==> config.mk <==
export PLATFORM = asap7
export DESIGN_NAME = operand_fetch
export DESIGN_NICKNAME = d
export VERILOG_FILES = /design/src/rtl/risc16_pkg.sv /design/src/rtl/reg_scoreboard.sv /design/src/rtl/operand_fetch.sv
export SDC_FILE = /design/constraint.sdc
export NUM_CORES = 1
export LEC_CHECK = 0
export BUFFER_PORTS_ARGS = -buffer_cell BUFx2_ASAP7_75t_R
export CAP_MARGIN = 20
export CORE_MARGIN = 2
export CORE_UTILIZATION = 35
export CORNER = BC
export CTS_BUF_LIST = BUFx8_ASAP7_75t_R
export CTS_CLUSTER_DIAMETER = 50
export DETAILED_ROUTE_END_ITERATION = 6
export GPL_TIMING_DRIVEN = 0
export PLACE_DENSITY_LB_ADDON = 0.25
export SYNTH_ARGS = -nofsm -noshare
export SYNTH_HDL_FRONTEND = slang
export SYNTH_SLANG_ARGS = --single-unit
export TNS_END_PERCENT = 1
==> constraint.sdc <==
# times in ps, capacitances in fF
create_clock -name CLK -period 280 [get_ports CLK]
set_input_delay 28 -clock CLK [delete_from_list [all_inputs] [get_ports CLK]]
set_output_delay 28 -clock CLK [all_outputs]
set_load 2 [all_outputs]
==> src/rtl/risc16_pkg.sv <==
// Shared widths and inter-stage bundles for the 16-bit RISC core.
// Imported by the operand fetch stage and its scoreboard.
package risc16_pkg;

    localparam int DATA_W   = 16;
    localparam int ADDR_W   = 3;
    localparam int NUM_REGS = 8;
    localparam int OP_W     = 4;

    typedef struct packed {
        logic [OP_W-1:0]   op;
        logic [ADDR_W-1:0] rs1;
        logic [ADDR_W-1:0] rs2;
        logic [ADDR_W-1:0] rd;
        logic              rd_en;
        logic              use_imm;
        logic [DATA_W-1:0] imm;
    } dec_instr_t;

    typedef struct packed {
        logic [OP_W-1:0]   op;
        logic [DATA_W-1:0] a;
        logic [DATA_W-1:0] b;
        logic [ADDR_W-1:0] rd;
        logic              rd_en;
    } of_ex_t;

endpackage

==> src/rtl/reg_scoreboard.sv <==
// Per-register busy bits for writes in flight, with combinational lookups.
// A set on the same address as a clear in the same cycle leaves the bit set.
module reg_scoreboard
    import risc16_pkg::*;
(
    input  logic              clk,
    input  logic              rst_n,
    input  logic              set_en,
    input  logic [ADDR_W-1:0] set_addr,
    input  logic              clr_en,
    input  logic [ADDR_W-1:0] clr_addr,
    input  logic              fclr_en,
    input  logic [ADDR_W-1:0] fclr_addr,
    input  logic [ADDR_W-1:0] rs1,
    input  logic [ADDR_W-1:0] rs2,
    input  logic [ADDR_W-1:0] rd,
    output logic              busy_rs1,
    output logic              busy_rs2,
    output logic              busy_rd
);

    logic [NUM_REGS-1:0] busy;
    logic [NUM_REGS-1:0] busy_nxt;

    always_comb begin
        busy_nxt = busy;
        if (fclr_en)
            busy_nxt[fclr_addr] = 1'b0;
        if (clr_en)
            busy_nxt[clr_addr] = 1'b0;
        if (set_en)
            busy_nxt[set_addr] = 1'b1;
    end

    always_ff @(posedge clk or negedge rst_n) begin
        if (!rst_n)
            busy <= '0;
        else
            busy <= busy_nxt;
    end

    assign busy_rs1 = busy[rs1];
    assign busy_rs2 = busy[rs2];
    assign busy_rd  = busy[rd];

endmodule

==> src/rtl/operand_fetch.sv <==
// Decode-to-execute operand fetch stage with scoreboard hazard stalls.
// Define OPFETCH_FWD_EN to forward same-cycle writebacks into the operands.
module operand_fetch
    import risc16_pkg::*;
(
    input  logic              CLK,
    input  logic              RST_N,
    input  logic              IN_VALID,
    output logic              IN_READY,
    input  logic [OP_W-1:0]   IN_OP,
    input  logic [ADDR_W-1:0] IN_RS1,
    input  logic [ADDR_W-1:0] IN_RS2,
    input  logic [ADDR_W-1:0] IN_RD,
    input  logic              IN_RD_EN,
    input  logic              IN_USE_IMM,
    input  logic [DATA_W-1:0] IN_IMM,
    output logic [ADDR_W-1:0] RADDR1,
    output logic [ADDR_W-1:0] RADDR2,
    input  logic [DATA_W-1:0] RA_DATA,
    input  logic [DATA_W-1:0] RB_DATA,
    input  logic              WB_WE,
    input  logic [ADDR_W-1:0] WB_ADDR,
    input  logic [DATA_W-1:0] WB_DATA,
    input  logic              FLUSH,
    output logic              OUT_VALID,
    input  logic              OUT_READY,
    output logic [OP_W-1:0]   OUT_OP,
    output logic [DATA_W-1:0] OUT_A,
    output logic [DATA_W-1:0] OUT_B,
    output logic [ADDR_W-1:0] OUT_RD,
    output logic              OUT_RD_EN
);

`ifdef OPFETCH_FWD_EN
    localparam bit FWD_EN = 1'b1;
`else
    localparam bit FWD_EN = 1'b0;
`endif

    dec_instr_t in_i;
    of_ex_t     out_q;
    logic       out_valid_q;

    logic busy_rs1, busy_rs2, busy_rd;
    logic wb_hit1, wb_hit2, wb_hit_rd;
    logic src1_ok, src2_ok, waw;
    logic hazard, accept;
    logic [DATA_W-1:0] a_val, b_val;

    assign in_i.op      = IN_OP;
    assign in_i.rs1     = IN_RS1;
    assign in_i.rs2     = IN_RS2;
    assign in_i.rd      = IN_RD;
    assign in_i.rd_en   = IN_RD_EN;
    assign in_i.use_imm = IN_USE_IMM;
    assign in_i.imm     = IN_IMM;

    assign RADDR1 = in_i.rs1;
    assign RADDR2 = in_i.rs2;

    reg_scoreboard u_sb (
        .clk       (CLK),
        .rst_n     (RST_N),
        .set_en    (accept && in_i.rd_en),
        .set_addr  (in_i.rd),
        .clr_en    (WB_WE),
        .clr_addr  (WB_ADDR),
        .fclr_en   (FLUSH && out_valid_q && out_q.rd_en),
        .fclr_addr (out_q.rd),
        .rs1       (in_i.rs1),
        .rs2       (in_i.rs2),
        .rd        (in_i.rd),
        .busy_rs1  (busy_rs1),
        .busy_rs2  (busy_rs2),
        .busy_rd   (busy_rd)
    );

    assign wb_hit1   = WB_WE && (WB_ADDR == in_i.rs1);
    assign wb_hit2   = WB_WE && (WB_ADDR == in_i.rs2);
    assign wb_hit_rd = WB_WE && (WB_ADDR == in_i.rd);

    // Without forwarding a same-cycle write is not yet readable: wait a cycle.
    assign src1_ok = FWD_EN ? (!busy_rs1 || wb_hit1)
                            : (!busy_rs1 && !wb_hit1);
    assign src2_ok = FWD_EN ? (!busy_rs2 || wb_hit2)
                            : (!busy_rs2 && !wb_hit2);
    assign waw     = in_i.rd_en && busy_rd && !wb_hit_rd;

    assign hazard = !src1_ok
                 || (!in_i.use_imm && !src2_ok)
                 || waw;

    assign IN_READY = (!out_valid_q || OUT_READY) && !hazard && !FLUSH;
    assign accept   = IN_VALID && IN_READY;

    assign a_val = (FWD_EN && wb_hit1) ? WB_DATA : RA_DATA;
    assign b_val = in_i.use_imm        ? in_i.imm
                 : (FWD_EN && wb_hit2) ? WB_DATA
                 :                       RB_DATA;

    always_ff @(posedge CLK or negedge RST_N) begin
        if (!RST_N) begin
            out_valid_q <= 1'b0;
            out_q       <= '0;
        end else if (accept) begin
            out_valid_q <= 1'b1;
            out_q.op    <= in_i.op;
            out_q.a     <= a_val;
            out_q.b     <= b_val;
            out_q.rd    <= in_i.rd;
            out_q.rd_en <= in_i.rd_en;
        end else if (FLUSH || OUT_READY) begin
            out_valid_q <= 1'b0;
        end
    end

    assign OUT_VALID = out_valid_q;
    assign OUT_OP    = out_q.op;
    assign OUT_A     = out_q.a;
    assign OUT_B     = out_q.b;
    assign OUT_RD    = out_q.rd;
    assign OUT_RD_EN = out_q.rd_en;

endmodule

==> impl_metrics.csv, run 1 <==
group,metric,value,unit
power_and_ir_drop,irDropWorstVdd,3.73,mV
synthesis,syn_area_per_cell,0.137,um2
setup_path,setup.worst_path.end_class,"primary output",
clock_tree,cts_tree,"built",
synthesis,synth_comb_area_leader,"compound AO/OA/AOI/OAI gates",
synthesis,synthSimpleGateAreaFrac,0.190,
power_and_ir_drop,power.share.sequential,0.390,
synthesis,synth_async_sr_flop_share,1.00,
synthesis,synthCells,353,
synthesis,synth_seq_area_share,0.383,
place,placedCellCount,596,
route,drc,0,
synthesis,synth_xor_area_frac,0.0304,
synthesis,synth_common_cells,"INVx1 (61), DFFASRHQNx1 (49), OA21x2 (27)",
timing,fin_ws,11.1,ps
clock_tree,clock_sinks,49,
floorplanning,die_w,15.8,um
global_routing,grt.overflow.total,0,
timing,hold_viol_final,0,
clock_tree,postCtsSetupRepairBufs,0,
finish,area_growth,28.2,%
clock_tree,cts_hold_buf,0,
timing,timing.fmax,3720,MHz
power_and_ir_drop,p_int,0.000757,W
global_routing,grt_usage,0.0600,
place,gp_routability_congestion,0.547,
clock_tree,post_cts_resized,0,
place,hpwl,1010,um
setup_path,max_stage_delay,55,ps
synthesis,ys.flop_type,"DFFASRHQNx1",
timing,min_period,269,ps
route,routed_via_density,6.28,
setup_path,crit_family,"compound AO/OA/AOI/OAI gates",
finish,fillers,722,
clock_tree,numCtsBuffers,5,
floorplanning,die_h,15.8,um
synthesis,synthesis.area,48.5,um2
synthesis,synth_top_area_share,0.383,
clock_tree,clock_latency,38,ps
route,drt.antenna.violating_nets,0,
clock_tree,htreeDepth,2,
synthesis,synth.area.top_cells,"DFFASRHQNx1 (38%), OA31x2 (7.7%), OA21x2 (5.7%)",
finish,antenna_cells,0,
global_routing,grt_pass1_vias,3573,
power_and_ir_drop,power_density,18800,mW/mm2
power_and_ir_drop,p_comb_frac,0.461,
route,dr.pass1.iters,4,
route,vias,3791,
power_and_ir_drop,net-switching-power,0.000409,W
finish,layout.nets,607,
place,pre_cts_slack,52.3,ps
run,drv_cap,0,
timing,fin_crit_sh,0.960,
floorplanning,io_pins,136,
place,post_dp_cell_area,61.1,um2
clock_tree,ctsRootBufferMaster,"BUFx8",
setup_path,critical_path_class,"reg -> out",
global_routing,grt_pass1_wl,1940,um
timing,finalClockSkew,2.42,ps
setup_path,cp_max_fo,6,
route,routedWlPerCell,2.06,um
route,drt_wl_total,1240,um
timing,maxSlewViolCount,0,
setup_path,path_cells,"INVx1, AO22x1, AO221x1, OA211x2, BUFx6f, OR5x1, NOR2x1, BUFx2",
floorplanning,core,132,um2
setup_path,cp_slowest_cell,"DFFASRHQNx1",
place,port_buffers,111,
setup_path,worst-path-buf-inv,3,
setup_path,arrival,241,ps
route,drt_iter0_drc,62,
power_and_ir_drop,leakage,32.1,nW
clock_tree,clk_pin_slew,14,ps
power_and_ir_drop,clockPowerShare,0.149,
timing,rsz0062_at_grt,"no",
timing,tightest_slew,177,ps
finish,drive_above_1_share,0.456,
finish,multi_input_area,23.9,um2
floorplanning,die-area,249,um2
floorplanning,floorplan.initialDensity,0.367,
finish,ff_latch_area,18.6,um2
floorplanning,num_rows,42,
synthesis,ys_warn_count,1,
synthesis,synth_adder_area_share,0,
run_status,status,"completed",
setup_path,worstSetupStartpointType,"flop",
synthesis,synth_top_area_cell,"DFFASRHQNx1",
worst_hold_path,hold_class,"in -> reg",
synthesis,synth_cell_type_count,34,
global_routing,grt_max_degree,50,
synthesis,ys_ff_latch,49,
synthesis,synth_compound_area_frac,0.274,
finish,postLayoutCellArea,62.2,um2
setup_path,required,252,ps
synthesis,yosysMostFrequentCell,"INVx1",
finish,layout.cells.non_filler,604,
timing,setup_violations,0,
timing,final.setup.tns,0,ps
timing,relSlewSlack,0.447,
power_and_ir_drop,p_sw_frac,0.350,
clock_tree,cts_buffer_depth,2,
[flip-flops by register name (all words and copies together), names as in the netlist]
| name | cells |
|---|---|
| OUT_OP | 4 |
| OUT_VALID | 1 |
| OUT_RD | 3 |
| u_sb.busy | 8 |
| OUT_B | 16 |
| OUT_RD_EN | 1 |
| OUT_A | 16 |
[final timing paths]
check | slack [ps] | end | cells past startpoint | from
worst min register to register | 49 | OUT_A[6]$_DFFE_PN0P_ | 2 | OUT_A[6]$_DFFE_PN0P_
min in group asynchronous | 16 | OUT_B[9]$_DFFE_PN0P_ | 1 | RST_N
max in group asynchronous | 223 | u_sb.busy[2]$_DFF_PN0_ | 1 | RST_N
worst min-delay path | 4 | OUT_B[3]$_DFFE_PN0P_ | 3 | IN_IMM[3]
worst max-delay path | 11 | IN_READY | 8 | u_sb.busy[6]$_DFF_PN0_
worst max register to register | 62 | OUT_A[8]$_DFFE_PN0P_ | 8 | u_sb.busy[6]$_DFF_PN0_
[power groups by stage]
| stage | clock [W] | sequential (W) | combinational (W) |
|---|---|---|---|
| floorplan | 0 | 0.000453 | 0.000374 |
| global placement | 0 | 0.000460 | 0.000542 |
| detailed placement | 0 | 0.000462 | 0.000544 |
| CTS | 0.000178 | 0.000456 | 0.000546 |
| global route | 0.000186 | 0.000461 | 0.000567 |
| finish | 0.000174 | 0.000454 | 0.000538 |
[cell type report]
class                      instances  area share
inverter                          61      0.0429
timing repair buffer             111       0.130
sequential                        49       0.299
multi-input combinational        208       0.385
buffer                            34      0.0523
tap                               84      0.0394
clock buffer                       5      0.0141
clock inverter                     3     0.00281
tie                               49      0.0345
[worst min-delay path, cell delays in order]
cell and delay [ps]:
BUFx2 11, OAI21x1 9, AOI21x1 6
[layout by cell type (no fill, tap or decap), drive strengths merged, types with 9 or more instances in the layout]
| cell type | n |
|---|---|
| NAND2 | 10 |
| BUF | 150 |
| OAI21 | 16 |
| OR4 | 26 |
| NOR2 | 13 |
| OR2 | 16 |
| AND2 | 9 |
| TIEHI | 49 |
| OA31 | 17 |
| DFFASRHQN | 49 |
| INV | 64 |
| AOI21 | 20 |
| OA21 | 27 |
[per-layer routing]
layer  share of wire  routed length, um  vias to the layer above  GRT usage
M2              0.40                495                     2020      0.136
M3              0.43                541                      242      0.112
M7                 0                  0                        -          0
M6                 0                  0                        0          0
M1                 -                  -                     1468          -
M4              0.11                136                       61     0.0257
M5             0.057                 71                        0     0.0210
[cell families (layout without fill, tap and decap cells)]
family / Yosys count / after routing
xor+xnor: 9 / 9
simple gates: 96 / 96
flops: 49 / 49
buf+inv: 95 / 214
compound gates: 103 / 103
other cells: 1 / 49
[per-stage QoR]
step	total power, W	util	hold WS [ps]
finish	0.00117	0.470	3.52
global placement	0.00100	0.462	44.5
CTS	0.00118	0.470	3.29
detailed placement	0.00101	0.462	44.8
floorplan	0.000827	-	11.1
global route	0.00121	0.470	2.95
(Power assumes the default switching activity.)
==> run 2: changes to the inputs <==
--- a/config.mk
+++ b/config.mk
@@ -14,7 +14,6 @@
 export CTS_CLUSTER_DIAMETER = 50
 export DETAILED_ROUTE_END_ITERATION = 6
 export GPL_TIMING_DRIVEN = 0
-export PLACE_DENSITY_LB_ADDON = 0.25
 export SYNTH_ARGS = -nofsm -noshare
 export SYNTH_HDL_FRONTEND = slang
 export SYNTH_SLANG_ARGS = --single-unit
==> impl_metrics.csv, run 2 (same netlist as run 1, synthesis figures left out) <==
group,metric,value,unit
setup_path,critical_path_class,"reg -> out",
setup_path,max_stage_delay,54,ps
timing,hold_viol_final,0,
power_and_ir_drop,p_int,0.000758,W
power_and_ir_drop,irDropWorstVdd,4.49,mV
finish,area_growth,28.2,%
place,placedCellCount,596,
timing,fin_crit_sh,0.964,
timing,relSlewSlack,0.444,
global_routing,grt_usage,0.0593,
clock_tree,ctsRootBufferMaster,"BUFx8",
route,drc,0,
floorplanning,core,132,um2
clock_tree,clk_pin_slew,14,ps
timing,min_period,270,ps
floorplanning,die-area,249,um2
global_routing,grt.overflow.total,0,
route,drt_wl_total,1250,um
timing,timing.fmax,3710,MHz
clock_tree,post_cts_resized,0,
finish,drive_above_1_share,0.459,
setup_path,cp-startpoint,"u_sb.busy[6]$_DFF_PN0_",
place,port_buffers,111,
clock_tree,cts_buffer_depth,2,
timing,setup_violations,0,
timing,tightest_slew,178,ps
power_and_ir_drop,power_density,18800,mW/mm2
power_and_ir_drop,leakage,32.2,nW
route,routedWlPerCell,2.08,um
clock_tree,cts_tree,"built",
clock_tree,cts_hold_buf,0,
clock_tree,htreeDepth,2,
timing,rsz0062_at_grt,"no",
place,gp_routability_congestion,0.561,
global_routing,grt_max_degree,50,
finish,mostFrequentLayoutCells,"BUFx2 (124), INVx1 (61), DFFASRHQNx1 (49), TIEHIx1 (49), OA21x2 (27)",
setup_path,cp_max_fo,6,
floorplanning,die_w,15.8,um
setup_path,required,252,ps
floorplanning,die_h,15.8,um
route,drt_iter0_drc,57,
timing,final.setup.tns,0,ps
setup_path,path_cells,"INVx1, AO22x1, AO221x1, OA211x2, BUFx6f, OR5x1, NOR2x1, BUFx2",
setup_path,arrival,242,ps
finish,layout.nets,607,
route,drt.antenna.violating_nets,0,
floorplanning,io_pins,136,
global_routing,grt_pass1_vias,3604,
setup_path,setup.worst_path.end_class,"primary output",
worst_hold_path,hold_class,"in -> reg",
power_and_ir_drop,power.share.sequential,0.387,
power_and_ir_drop,clockPowerShare,0.153,
timing,finalClockSkew,2.45,ps
setup_path,reg2reg_from,"u_sb.busy[3]$_DFF_PN0_",
timing,maxSlewViolCount,0,
floorplanning,floorplan.initialDensity,0.367,
clock_tree,postCtsSetupRepairBufs,0,
run,drv_cap,0,
setup_path,cp_slowest_cell,"DFFASRHQNx1",
global_routing,grt_pass1_wl,1900,um
finish,fillers,733,
power_and_ir_drop,p_sw_frac,0.353,
run_status,status,"completed",
finish,multi_input_area,23.9,um2
finish,ff_latch_area,18.6,um2
route,vias,3801,
power_and_ir_drop,p_comb_frac,0.460,
floorplanning,num_rows,42,
place,hpwl,1020,um
route,dr.pass1.iters,4,
clock_tree,clock_sinks,49,
route,routed_via_density,6.30,
clock_tree,clock_latency,38,ps
clock_tree,numCtsBuffers,5,
setup_path,worstSetupStartpointType,"flop",
finish,final_common_cell,"BUFx2",
finish,antenna_cells,0,
finish,layout.cells.non_filler,603,
power_and_ir_drop,net-switching-power,0.000414,W
worst_hold_path,worstHoldStart,"IN_IMM[12]",
==> run 2: cell count changes in the layout (fill, tap and decap cells not counted) <==
| cell | previous run | this run |
|---|---|---|
| INVx1 | 63 | 61 |
| INVx3 | 0 | 1 |
| INVx4 | 1 | 0 |
| INVx5 | 0 | 1 |
==> run 2: area by class of cell <==
class                   instances  share of cell area
multi-input cells             208               0.385
flip-flops and latches         49               0.299
repair buffers                111               0.130
plain buffers                  34              0.0523
inverters                      61              0.0429
well taps                      84              0.0394
tie cells                      49              0.0345
clock buffers                   5              0.0141
clock inverters                 2             0.00281
==> run 2: metrics by stage <==
step | hold slack (ps) | instance area (um2) | worst slack, ps | util | total power [W]
finish | 3.66 | 62.2 | 10.1 | 0.470 | 0.00117
global placement | 44.7 | 61.1 | 52.4 | 0.462 | 0.00100
CTS | 3.30 | 62.2 | 9.63 | 0.470 | 0.00118
floorplan | 11.1 | 50.6 | 72.7 | - | 0.000827
global route | 2.72 | 62.2 | 1.81 | 0.470 | 0.00122
detailed placement | 45.2 | 61.1 | 51.7 | 0.462 | 0.00101
==> run 2: power groups by stage <==
stage / Clock [W] / Combinational, W / Sequential (W)
floorplan: 0 / 0.000374 / 0.000453
global placement: 0 / 0.000542 / 0.000460
detailed placement: 0 / 0.000545 / 0.000462
CTS: 0.000182 / 0.000547 / 0.000455
global route: 0.000190 / 0.000567 / 0.000461
finish: 0.000179 / 0.000539 / 0.000454
==> run 2: final timing paths <==
kind,depth (start not counted),to,slack (ps)
max,8,IN_READY,10
min,3,OUT_B[12]$_DFFE_PN0P_,4
max reg2reg,7,OUT_A[7]$_DFFE_PN0P_,61
min reg2reg,2,OUT_A[15]$_DFFE_PN0P_,49
max in group asynchronous,1,u_sb.busy[2]$_DFF_PN0_,224
min in group asynchronous,1,OUT_B[12]$_DFFE_PN0P_,16
==> run 2: critical path: cells and delay by family (launching register included) <==
| kind | cells | cell delay [ps] |
|---|---|---|
| flip-flops | 1 | 54 |
| AND/OR/NAND/NOR | 2 | 43 |
| buffers and inverters | 3 | 40 |
| AO/OA/AOI/OAI | 3 | 64 |
==> run 2: layer usage <==
| layer | part of all wire | routed length [um] | GRT usage | vias up |
|---|---|---|---|---|
| M1 | - | - | - | 1468 |
| M2 | 0.41 | 509 | 0.134 | 2034 |
| M3 | 0.43 | 535 | 0.110 | 234 |
| M4 | 0.11 | 134 | 0.0255 | 63 |
| M5 | 0.059 | 74 | 0.0213 | 2 |
| M6 | 0 | 0 | 0 | 0 |
| M7 | 0 | 0 | 0 | - |
==> run 3: changes to the inputs <==
--- a/config.mk
+++ b/config.mk
@@ -6,7 +6,6 @@
 export NUM_CORES = 1
 export LEC_CHECK = 0
 export BUFFER_PORTS_ARGS = -buffer_cell BUFx2_ASAP7_75t_R
-export CAP_MARGIN = 20
 export CORE_MARGIN = 2
 export CORE_UTILIZATION = 35
 export CORNER = BC
==> constraint.sdc (replaced) <==
# times in ps, capacitances in fF
create_clock -name CLK -period 220 [get_ports CLK]
set_input_delay 22 -clock CLK [delete_from_list [all_inputs] [get_ports CLK]]
set_output_delay 22 -clock CLK [all_outputs]
set_load 2 [all_outputs]
==> impl_metrics.csv, run 3 (same netlist as run 1, synthesis figures left out) <==
group,metric,value,unit
place,hpwl,1020,um
timing,rsz0062_at_grt,"yes",
setup_path,critical_path_class,"reg -> out",
timing,hold_viol_final,0,
setup_path,max_stage_delay,53,ps
clock_tree,numCtsBuffers,5,
timing,min_period,252,ps
clock_tree,htreeDepth,2,
timing,fin_crit_sh,1.15,
timing,maxSlewViolCount,0,
floorplanning,die_h,15.8,um
clock_tree,clock_sinks,49,
worst_hold_path,hold_class,"in -> reg",
power_and_ir_drop,irDropWorstVdd,5.80,mV
power_and_ir_drop,power,0.00152,W
finish,drive_above_1_share,0.483,
floorplanning,die_w,15.8,um
route,routed_via_density,6.25,
finish,mostFrequentLayoutCells,"BUFx2 (138), INVx1 (61), DFFASRHQNx1 (49), TIEHIx1 (49), OA21x2 (27)",
route,routedWlPerCell,2.03,um
clock_tree,clock_latency,38,ps
global_routing,grt_usage,0.0603,
route,drc,0,
setup_path,setup.worst_path.end_class,"primary output",
finish,antenna_cells,0,
global_routing,grt_pass1_wl,1940,um
route,drt.antenna.violating_nets,0,
timing,timing.fmax,3970,MHz
route,drt_iter0_drc,59,
finish,final_common_cell,"BUFx2",
run_status,violations,"setup timing",
floorplanning,num_rows,42,
finish,multi_input_area,23.9,um2
timing,relSlewSlack,0.454,
power_and_ir_drop,leakage,33.8,nW
finish,fillers,727,
place,gp_routability_congestion,0.561,
floorplanning,io_pins,136,
clock_tree,clk_pin_slew,14,ps
run,drv_cap,0,
timing,tightest_slew,175,ps
clock_tree,ctsRootBufferMaster,"BUFx8",
timing,final.setup.tns,-183,ps
setup_path,worstSetupStartpointType,"flop",
timing,finalClockSkew,2.25,ps
clock_tree,cts_buffer_depth,2,
setup_path,arrival,230,ps
setup_path,required,198,ps
route,drt_wl_total,1270,um
power_and_ir_drop,power_density,23600,mW/mm2
global_routing,grt.overflow.total,0,
global_routing,grt_max_degree,50,
global_routing,grt_pass1_vias,3735,
finish,area_growth,32.2,%
route,vias,3920,
setup_path,cp_max_fo,4,
route,dr.pass1.iters,3,
place,port_buffers,111,
finish,layout.nets,631,
floorplanning,core,132,um2
timing,fin_ws,-32.0,ps
finish,ff_latch_area,18.6,um2
floorplanning,die-area,249,um2
setup_path,cp_slowest_cell,"DFFASRHQNx1",
setup_path,path_cells,"BUFx3, NAND2x1, OA211x2, OR3x1, AND2x2, OR5x1, NOR2x1, BUFx3",
run_status,status,"finished with violations",
clock_tree,cts_tree,"built",
setup_path,crit_top_cell,"BUFx3",
timing,setup_violations,48,
floorplanning,floorplan.initialDensity,0.367,
==> run 3: cell count changes in the layout (fill, tap and decap cells not counted) <==
cell    delta
BUFx6f     -1
BUFx3      +8
BUFx4f     +3
BUFx2     +14
==> run 3: final cells by class <==
class                      count  share of cell area
timing repair buffer         136               0.157
sequential                    49               0.290
clock inverter                 2             0.00273
tie                           49              0.0334
tap                           84              0.0382
inverter                      61              0.0416
clock buffer                   5              0.0136
buffer                        33              0.0500
multi-input combinational    208               0.374
==> run 3: what timing repair did <==
| action | 4_1_cts | 5_1_grt |
|---|---|---|
| setup endpoints to repair | 1 | 50 |
| gates resized for setup | 5 | 0 |
| pin swaps | 3 | 6 |
| hold buffers | 16 | 0 |
| setup buffers | 9 | 0 |
| hold endpoints to repair | 16 | 0 |
==> run 3: worst paths after layout <==
| path | startpoint | endpoint | slack, ps | cells past startpoint |
|---|---|---|---|---|
| max | u_sb.busy[7]$_DFF_PN0_ | IN_READY | -32 | 8 |
| min | FLUSH | OUT_VALID$_DFFE_PN0P_ | 5 | 3 |
| max reg2reg | u_sb.busy[7]$_DFF_PN0_ | OUT_A[9]$_DFFE_PN0P_ | -10 | 8 |
| min reg2reg | OUT_A[11]$_DFFE_PN0P_ | OUT_A[11]$_DFFE_PN0P_ | 49 | 2 |
| max in group asynchronous | RST_N | u_sb.busy[6]$_DFF_PN0_ | 173 | 1 |
| min in group asynchronous | RST_N | OUT_B[12]$_DFFE_PN0P_ | 11 | 1 |
==> run 3: critical path, delay by kind of cell (launching register included) <==
| family | cells | cell delay [ps] |
|---|---|---|
| flops | 1 | 53 |
| compound gates | 1 | 25 |
| simple gates | 5 | 79 |
| buf+inv | 2 | 33 |
==> run 3: metal layers <==
metal  track usage  vias to the layer above  wire length [um]  part of all wire
M7               0                        -                 0                 0
M6               0                        0                 0                 0
M5          0.0216                        2                74             0.058
M4          0.0249                       62               145              0.11
M3           0.114                      250               551              0.43
M2           0.135                     2091               503              0.39
M1               -                     1515                 -                 -
==> run 3: per-stage QoR <==
| step | cells | utilization | instance area, um2 | setup WS (ps) | hold slack (ps) |
|---|---|---|---|---|---|
| finish | 627 | 0.485 | 64.1 | -32.0 | 5.23 |
| global route | 627 | 0.485 | 64.1 | -39.5 | 5.97 |
| CTS | 628 | 0.486 | 64.2 | -35.8 | 4.29 |
| detailed placement | 596 | 0.462 | 61.1 | -2.27 | 39.2 |
| global placement | 596 | 0.462 | 61.1 | -1.65 | 38.7 |
| floorplan | 401 | - | 50.6 | 16.8 | 5.10 |
==> run 3: power breakdown <==
part           total [W]  internal [W]  switching, W
combinational   0.000714      0.000367      0.000347
sequential      0.000574      0.000508     0.0000663
clock           0.000227      0.000110      0.000118
total            0.00152      0.000984      0.000532
